$ cat src/rtl/fft_pkg.sv
// Shared FFT datapath definitions: default widths, rounding modes and
// saturation limits used by the twiddle multiplier and its helpers.
package fft_pkg;

    localparam int DEF_DATA_W    = 17;
    localparam int DEF_DATA_FRAC = 8;
    localparam int DEF_COEF_W    = 8;

    typedef enum logic {
        RND_TRUNC   = 1'b0,
        RND_HALF_UP = 1'b1
    } round_e;

    // Largest positive value representable in a w-bit signed word.
    function automatic longint SAT_MAX(input int w);
        return (longint'(1) <<< (w - 1)) - longint'(1);
    endfunction

    function automatic longint SAT_MIN(input int w);
        return -(longint'(1) <<< (w - 1));
    endfunction

endpackage

$ cat src/rtl/round_sat.sv
// Optional round-half-up, arithmetic right shift and clamp of a signed
// value into a narrower signed word, flagging when the clamp engaged.
module round_sat
    import fft_pkg::*;
#(
    parameter int     IN_W  = 26,
    parameter int     SHIFT = 7,
    parameter int     OUT_W = 17,
    parameter round_e MODE  = RND_HALF_UP
) (
    input  logic signed [IN_W-1:0]  value,
    output logic signed [OUT_W-1:0] result,
    output logic                    ovf
);

    // One guard bit so the rounding addend can never wrap the sum.
    localparam int EXT_W = IN_W + 1;

    localparam logic signed [EXT_W-1:0] RND_ADD =
        (MODE == RND_HALF_UP && SHIFT > 0) ? (EXT_W'(1) <<< (SHIFT - 1)) : '0;
    localparam logic signed [EXT_W-1:0] MAX_V = EXT_W'(SAT_MAX(OUT_W));
    localparam logic signed [EXT_W-1:0] MIN_V = EXT_W'(SAT_MIN(OUT_W));

    logic signed [EXT_W-1:0] sum;
    logic signed [EXT_W-1:0] shifted;

    assign sum     = EXT_W'(value) + RND_ADD;
    assign shifted = sum >>> SHIFT;

    always_comb begin
        ovf    = 1'b0;
        result = shifted[OUT_W-1:0];
        if (shifted > MAX_V) begin
            result = MAX_V[OUT_W-1:0];
            ovf    = 1'b1;
        end else if (shifted < MIN_V) begin
            result = MIN_V[OUT_W-1:0];
            ovf    = 1'b1;
        end
    end

endmodule

$ cat src/rtl/cmplx_twiddle_mult_pipe.sv
// Three-stage complex twiddle multiplier: out = in * coef (or conj(coef)),
// with rounding, saturation, unity-twiddle bypass and valid/ready flow control.
module cmplx_twiddle_mult_pipe
    import fft_pkg::*;
#(
    parameter int     DATA_W    = DEF_DATA_W,
    parameter int     DATA_FRAC = DEF_DATA_FRAC,
    parameter int     COEF_W    = DEF_COEF_W,
    parameter round_e ROUND     = RND_HALF_UP
) (
    input  logic              clk,
    input  logic              rst,
    input  logic              in_valid,
    output logic              in_ready,
    input  logic [DATA_W-1:0] in_re,
    input  logic [DATA_W-1:0] in_im,
    input  logic [COEF_W-1:0] coef_re,
    input  logic [COEF_W-1:0] coef_im,
    input  logic              coef_bypass,
    input  logic              conj,
    output logic              out_valid,
    input  logic              out_ready,
    output logic [DATA_W-1:0] out_re,
    output logic [DATA_W-1:0] out_im,
    output logic              out_ovf
);

    localparam int CX_W   = COEF_W + 1;
    localparam int PROD_W = DATA_W + COEF_W;
    localparam int SUM_W  = PROD_W + 1;

    if (DATA_FRAC < 0 || DATA_FRAC >= DATA_W) begin : g_bad_frac
        $error("DATA_FRAC must lie in [0, DATA_W-1]");
    end

    // Handshake: a sample moves on valid & ready. The whole pipe advances
    // together on en, so in_ready falls in the very cycle the output stalls.
    logic en;
    assign en       = !out_valid || out_ready;
    assign in_ready = en;

    logic                     s1_valid, s1_bypass;
    logic signed [DATA_W-1:0] s1_re, s1_im;
    logic signed [CX_W-1:0]   s1_cre, s1_cim;

    logic                     s2_valid, s2_bypass;
    logic signed [DATA_W-1:0] s2_re, s2_im;
    logic signed [PROD_W-1:0] s2_ac, s2_bd, s2_ad, s2_bc;

    logic signed [CX_W-1:0]   cim_ext;
    logic signed [SUM_W-1:0]  sum_re, sum_im;
    logic signed [DATA_W-1:0] sat_re, sat_im;
    logic                     ovf_re, ovf_im;

    // The extra coefficient bit lets conj(-1.0) become an exact +1.0.
    assign cim_ext = CX_W'($signed(coef_im));
    assign sum_re  = SUM_W'(s2_ac) - SUM_W'(s2_bd);
    assign sum_im  = SUM_W'(s2_ad) + SUM_W'(s2_bc);

    round_sat #(
        .IN_W (SUM_W),
        .SHIFT(COEF_W - 1),
        .OUT_W(DATA_W),
        .MODE (ROUND)
    ) u_sat_re (
        .value (sum_re),
        .result(sat_re),
        .ovf   (ovf_re)
    );

    round_sat #(
        .IN_W (SUM_W),
        .SHIFT(COEF_W - 1),
        .OUT_W(DATA_W),
        .MODE (ROUND)
    ) u_sat_im (
        .value (sum_im),
        .result(sat_im),
        .ovf   (ovf_im)
    );

    always_ff @(posedge clk) begin
        if (rst) begin
            s1_valid  <= 1'b0;
            s1_bypass <= 1'b0;
            s1_re     <= '0;
            s1_im     <= '0;
            s1_cre    <= '0;
            s1_cim    <= '0;
            s2_valid  <= 1'b0;
            s2_bypass <= 1'b0;
            s2_re     <= '0;
            s2_im     <= '0;
            s2_ac     <= '0;
            s2_bd     <= '0;
            s2_ad     <= '0;
            s2_bc     <= '0;
            out_valid <= 1'b0;
            out_re    <= '0;
            out_im    <= '0;
            out_ovf   <= 1'b0;
        end else if (en) begin
            s1_valid  <= in_valid;
            s1_bypass <= coef_bypass;
            s1_re     <= $signed(in_re);
            s1_im     <= $signed(in_im);
            s1_cre    <= CX_W'($signed(coef_re));
            s1_cim    <= conj ? -cim_ext : cim_ext;

            s2_valid  <= s1_valid;
            s2_bypass <= s1_bypass;
            s2_re     <= s1_re;
            s2_im     <= s1_im;
            s2_ac     <= PROD_W'(s1_re) * PROD_W'(s1_cre);
            s2_bd     <= PROD_W'(s1_im) * PROD_W'(s1_cim);
            s2_ad     <= PROD_W'(s1_re) * PROD_W'(s1_cim);
            s2_bc     <= PROD_W'(s1_im) * PROD_W'(s1_cre);

            out_valid <= s2_valid;
            out_re    <= s2_bypass ? s2_re : sat_re;
            out_im    <= s2_bypass ? s2_im : sat_im;
            out_ovf   <= !s2_bypass && (ovf_re || ovf_im);
        end
    end

endmodule

$ cat config.mk
export PLATFORM = asap7
export DESIGN_NAME = cmplx_twiddle_mult_pipe
export DESIGN_NICKNAME = d
export VERILOG_FILES = /design/src/rtl/fft_pkg.sv /design/src/rtl/round_sat.sv /design/src/rtl/cmplx_twiddle_mult_pipe.sv
export SDC_FILE = /design/constraint.sdc
export NUM_CORES = 2
export LEC_CHECK = 0
export ABC_AREA = 0
export ABC_CLOCK_PERIOD_IN_PS = 1210
export BUFFER_PORTS_ARGS = -buffer_cell BUFx2_ASAP7_75t_R
export CORE_UTILIZATION = 35
export CORNER = TC
export DETAILED_ROUTE_END_ITERATION = 7
export PLACE_DENSITY = 0.57
export RECOVER_POWER = 100
export SYNTH_ARGS = -nofsm -noshare
export SYNTH_HDL_FRONTEND = slang
export SYNTH_HIERARCHICAL = 1
export SYNTH_MINIMUM_KEEP_SIZE = 0
export SYNTH_SLANG_ARGS = --single-unit
$ cat constraint.sdc
# times in ps, capacitances in fF
create_clock -name clk -period 1210 [get_ports clk]
set_input_delay 60.5 -clock clk [delete_from_list [all_inputs] [get_ports clk]]
set_output_delay 60.5 -clock clk [all_outputs]
set_load 2 [all_outputs]
# Yosys cells after proc, flatten, opt, wreduce, memory -nomap -nowiden
# Cells that the tools add are included.
dict set report word_totals {
  regBits 225
  elab_cells 47
  input_bits 56
}
dict set report op_classes {
  n_addsub 5
  n_reduce_logical 5
  multipliers 4
  muxes 11
  magnitude_cmp 4
}
# op count
set op_table {}
lappend op_table {{$mux W17} 6}
lappend op_table {{$add A26 B8 Y27 const B} 2}
lappend op_table {{$mul A17 B8 Y25} 2}
lappend op_table {{$mul A17 B9 Y25} 2}
lappend op_table {{$gt A20 B17 Y1 const B} 2}
lappend op_table {{$lt A20 B17 Y1 const B} 2}
lappend op_table {{$add A25 B25 Y26} 1}
lappend op_table {{$sub A25 B25 Y26} 1}
lappend op_table {{$mux W9} 1}
lappend op_table {{$neg A8 Y9} 1}
lappend op_table {{$mux W1} 4}
lappend op_table {{$logic_not A1 Y1} 2}
lappend op_table {{$logic_or A1 B1 Y1} 2}
lappend op_table {{$logic_and A1 B1 Y1} 1}

# Logic depth before layout (Yosys ltp)
dict set report logic_depth {
  ltp_word 7
  depth_mapped 37
}

# By module
# The synthesis kept the hierarchy.
# module cells_per_inst area_each_um2 n_inst
set modules_own_cells {}
lappend modules_own_cells {cmplx_twiddle_mult_pipe 3908 448.816 1}
lappend modules_own_cells {round_sat 63 7.552 2}

# Least setup slack after synthesis
# No wires, ideal clock.
dict set report synth_timing {
  path_kind {register to register}
  startpoint {register s2_ad[0]}
  endpoint {register out_im[10]}
  stages_incl_launch_ff 38
  setup_ps 8.5
  period_less_slack_ps 1021.9
  slack_ps 188.1
  arrival_time_ps 1013.4
  n_path_buf 1
  path_cell_list {DFFHQNx1 > NOR2x1 > FAx1 > MAJx2 > MAJx2 > MAJx2 > MAJx2 > MAJx2 > MAJx2 > MAJx2 > MAJx2 > INVx1 > FAx1 > INVx1 > FAx1 > INVx1 > FAx1 > INVx1 > [2 not listed] > MAJx2 > MAJx2 > MAJx2 > MAJx2 > MAJx2 > MAJx2 > MAJx2 > MAJx2 > OAI21x1 > FAx1 > INVx1 > OR2x2 > OA21x2 > BUFx3 > AO21x2 > NAND2x1 > OA211x2 > AOI211x1}
}
dict set report synth_between {
  elab_chain_cells 6
}
# element line
set synth_rtl {}
lappend synth_rtl {{start: declaration} cmplx_twiddle_mult_pipe.sv:48} ;# logic signed [PROD_W-1:0] s2_ac, s2_bd, s2_ad, s2_bc;
lappend synth_rtl {{start signal: assignment} cmplx_twiddle_mult_pipe.sv:116} ;# s2_ad <= PROD_W'(s1_re) * PROD_W'(s1_cim);
lappend synth_rtl {{$add A25 B25 Y26 (*)} cmplx_twiddle_mult_pipe.sv:58} ;# assign sum_im = SUM_W'(s2_ad) + SUM_W'(s2_bc);
lappend synth_rtl {{via sum_im[24]} cmplx_twiddle_mult_pipe.sv:51} ;# logic signed [SUM_W-1:0] sum_re, sum_im;
lappend synth_rtl {{$add A26 B8 Y27 (*)} round_sat.sv:27} ;# assign sum = EXT_W'(value) + RND_ADD;
lappend synth_rtl {{$lt A20 B17 Y1} round_sat.sv:36} ;# end else if (shifted < MIN_V) begin
lappend synth_rtl {{$mux W17} round_sat.sv:36}
lappend synth_rtl {{$mux W17 (*)} round_sat.sv:33} ;# if (shifted > MAX_V) begin
lappend synth_rtl {{via sat_im[10]} cmplx_twiddle_mult_pipe.sv:52} ;# logic signed [DATA_W-1:0] sat_re, sat_im;
lappend synth_rtl {{$mux W17 (*)} cmplx_twiddle_mult_pipe.sv:121} ;# out_im <= s2_bypass ? s2_im : sat_im;
lappend synth_rtl {{end signal: assignment} cmplx_twiddle_mult_pipe.sv:121}
lappend synth_rtl {{end: declaration} cmplx_twiddle_mult_pipe.sv:24} ;# output logic [DATA_W-1:0] out_im,
# Mark *: on every way through the listed nets, which the timed path passes. The rest lies on a longest branch.
# A chain may end at the register's enable or synchronous reset.

# Worst setup path after layout
dict set report layout_timing {
  startpoint {register s2_ad[0]}
  endpoint {register out_ovf}
}
dict set report layout_between {
  elab_chain_cells 7
}
# element line
set layout_rtl {}
lappend layout_rtl {{$add A25 B25 Y26 (*)} cmplx_twiddle_mult_pipe.sv:58}
lappend layout_rtl {{via sum_im[24]} cmplx_twiddle_mult_pipe.sv:51}
lappend layout_rtl {{$add A26 B8 Y27 (*)} round_sat.sv:27}
lappend layout_rtl {{$lt A20 B17 Y1} round_sat.sv:36}
lappend layout_rtl {{$mux W1} round_sat.sv:36}
lappend layout_rtl {{$mux W1 (*)} round_sat.sv:33}
lappend layout_rtl {{via ovf_im} cmplx_twiddle_mult_pipe.sv:53} ;# logic ovf_re, ovf_im;
lappend layout_rtl {{$logic_or A1 B1 Y1 (*)} cmplx_twiddle_mult_pipe.sv:122} ;# out_ovf <= !s2_bypass && (ovf_re || ovf_im);
lappend layout_rtl {{$logic_and A1 B1 Y1 (*)} cmplx_twiddle_mult_pipe.sv:122}
lappend layout_rtl {{end signal: assignment} cmplx_twiddle_mult_pipe.sv:122}
lappend layout_rtl {{end: declaration} cmplx_twiddle_mult_pipe.sv:25} ;# output logic out_ovf
# Marks and branches as above.

==> flow_metrics.py <==
metrics = {
    "synth": {
        "yosys_warnings": 34,
        "synth_area_um2": 462,
        "synthesis.nets": 4514,
        "syn_area_per_cell_um2": 0.115,
        "synthCells": 4018,
    },
    "timing": {
        "finalHoldViolCount": 0,
        "period_needed_ps": 1064,
        "slew_headroom": -1.39,
        "period_share": 0.879,
        "fmax_ghz": 0.940,
        "hold_ws_ps": 7.87,
        "rsz0062_at_grt": "false",
        "fin_setup_tns_ps": 0,
        "worstMarginPinSlew_ps": 764,
        "drv_slew": 189,
        "finClkSkew_ps": 8.67,
        "setup_viol": 0,
        "layout_setup_ws_ps": 146,
    },
    "job": {
        "cap_violations": 1,
    },
    "layout": {
        "finalCoreUtilization": 0.360,
        "n_antenna_cell": 0,
        "nNetsFinal": 4443,
        "final_common_cell": "INVx1",
        "drive_above_1_share": 0.343,
        "area_growth_pct": 2.41,
        "most-common-layout-cells": "INVx1 (817), NOR2x1 (550), FAx1 (440), XNOR2x2 (247), DFFHQNx1 (212)",
    },
    "clock_tree": {
        "cts_tree": "done",
        "clk_latency_ps": 90,
        "clock-sinks": 225,
        "path_clk_slew_ps": 17,
        "root_buffer": "BUFx8",
        "cts_resized": 0,
        "cts_buffer_depth": 3,
        "numCtsBuffers": 16,
        "cts_post_setup_buffers_inserted": 0,
        "htreeDepth": 1,
    },
    "placement": {
        "dp_worst_setup_slack_ps": 156,
        "gp_congestion": 0.568,
        "port_buffers": 92,
        "dp_hpwl_um": 8120,
    },
    "worst_setup_path": {
        "worstPathArrival_ps": 1147,
        "worst-setup-path-type": "flop to flop",
        "reg2reg_depth": 36,
        "cp_max_fo": 17,
        "cp-start-kind": "flop",
        "critical_path.most_common_cell": "MAJx2",
        "crit_required_ps": 1293,
        "cpPeakStageDelay_ps": 60,
        "cp_slowest_cell": "DFFHQNx1",
        "endpoint_kind": "flop",
    },
    "die": {
        "die_y_um": 38.3,
        "die_w_um": 38.3,
        "std_cell_rows": 134,
        "die_area_um2": 1470,
        "io_pins": 93,
        "start_util": 0.352,
        "core_um2": 1310,
    },
    "drt": {
        "first_pass_iters": 4,
        "viasPerCell": 7.10,
        "drt_iter0_drc": 692,
        "wl_per_cell_um": 2.42,
        "vias": 30480,
        "drc": 0,
        "wl_um": 10400,
        "antenna_left": 0,
    },
    "power_and_ir_drop": {
        "peakVddDrop_v": 0.00244,
        "power.total_w": 0.00200,
        "clkPwrFrac": 0.101,
        "switchingPower_w": 0.000855,
        "power_density_nw_per_um2": 4220,
        "seqPwrFrac": 0.197,
        "p_leak_nw": 384,
        "combPwrFrac": 0.702,
        "p_sw_frac": 0.428,
        "p_int_w": 0.00114,
    },
    "global_routing": {
        "grt_overflow": 0,
        "grt_pass1_vias": 28578,
        "gr-usage-all-layers": 0.0847,
        "grt_max_degree": 89,
        "grt_pass1_wl_um": 16000,
    },
    "run_status": {
        "violations": "max-capacitance violations, max-slew violations",
        "status": "finished with violations",
    },
    "hold_path": {
        "min_path_type": "input port to flop",
        "whs_path_depth": 2,
    },
}
## final timing paths
check	from	end	slack [ps]
setup / recovery	s2_ad[0]$_SDFFE_PP0P_	out_ovf$_SDFFE_PP0P_	146
hold / removal	coef_re[5]	s1_cre[5]$_SDFFE_PP0P_	8
setup reg to reg	s2_ad[0]$_SDFFE_PP0P_	out_ovf$_SDFFE_PP0P_	146
hold reg to reg	s2_valid$_SDFFE_PP0P_	out_valid$_SDFFE_PP0P_	50
## flip-flops by register name (all words and copies together) (netlist names)
name       cells
s2_ad         25
out_valid      1
s2_bd         25
s1_bypass      1
s2_im         17
s2_valid       1
s1_valid       1
s1_cim         9
s1_re         17
s2_re         17
s2_bypass      1
s2_ac         25
out_im        17
out_ovf        1
s2_bc         25
s1_im         17
out_re        17
s1_cre         8
## worst max-delay path: cells and delay by family, from the launching register on
kind,cells,cell delay [ps]
adder cells (fa/ha/maj),23,689
flip-flops,1,60
AND/OR/NAND/NOR,3,68
AO/OA/AOI/OAI,5,148
buffers and inverters,5,90
## per-stage QoR
| stage | cells | cell area [µm²] |
|---|---|---|
| floorplan | 4018 | 462 |
| global placement | 4260 | 466 |
| detailed placement | 4260 | 466 |
| CTS | 4293 | 473 |
| global route | 4293 | 473 |
| finish | 4293 | 473 |
## metal layers
metal	share of wire	up-vias	wire length (µm)	track usage
M3	0.50	1265	5180	0.175
M4	0.073	86	761	0.0141
M1	-	11119	-	-
M2	0.42	18010	4320	0.212
M5	0.013	0	133	0.00841
M7	0	-	0	0
M6	0	0	0	0
## cell type report
type | instances | area [µm²]
inverter | 820 | 36.0
timing repair buffer | 157 | 12.2
clock buffer | 20 | 5.64
sequential | 225 | 65.8
multi-input combinational | 2727 | 342
tap | 336 | 9.80
clock inverter | 8 | 1.62
fill | 6459 | 840
## power groups by stage
| stage | Combinational, W | Sequential, W | Clock (W) |
|---|---|---|---|
| after floorplan | 0.00131 | 0.000364 | 0 |
| after global placement | 0.00140 | 0.000402 | 0 |
| after detailed placement | 0.00141 | 0.000401 | 0 |
| after CTS | 0.00141 | 0.000393 | 0.000203 |
| after global routing | 0.00147 | 0.000398 | 0.000210 |
| final | 0.00140 | 0.000394 | 0.000201 |
## repair_timing
action | in CTS | in global routing
hold endpoints to repair | 5 | 0
hold buffers | 5 | 0
endpoints found under the setup margin | 0 | 0
Note: power is estimated with default switching activity, not from simulation.
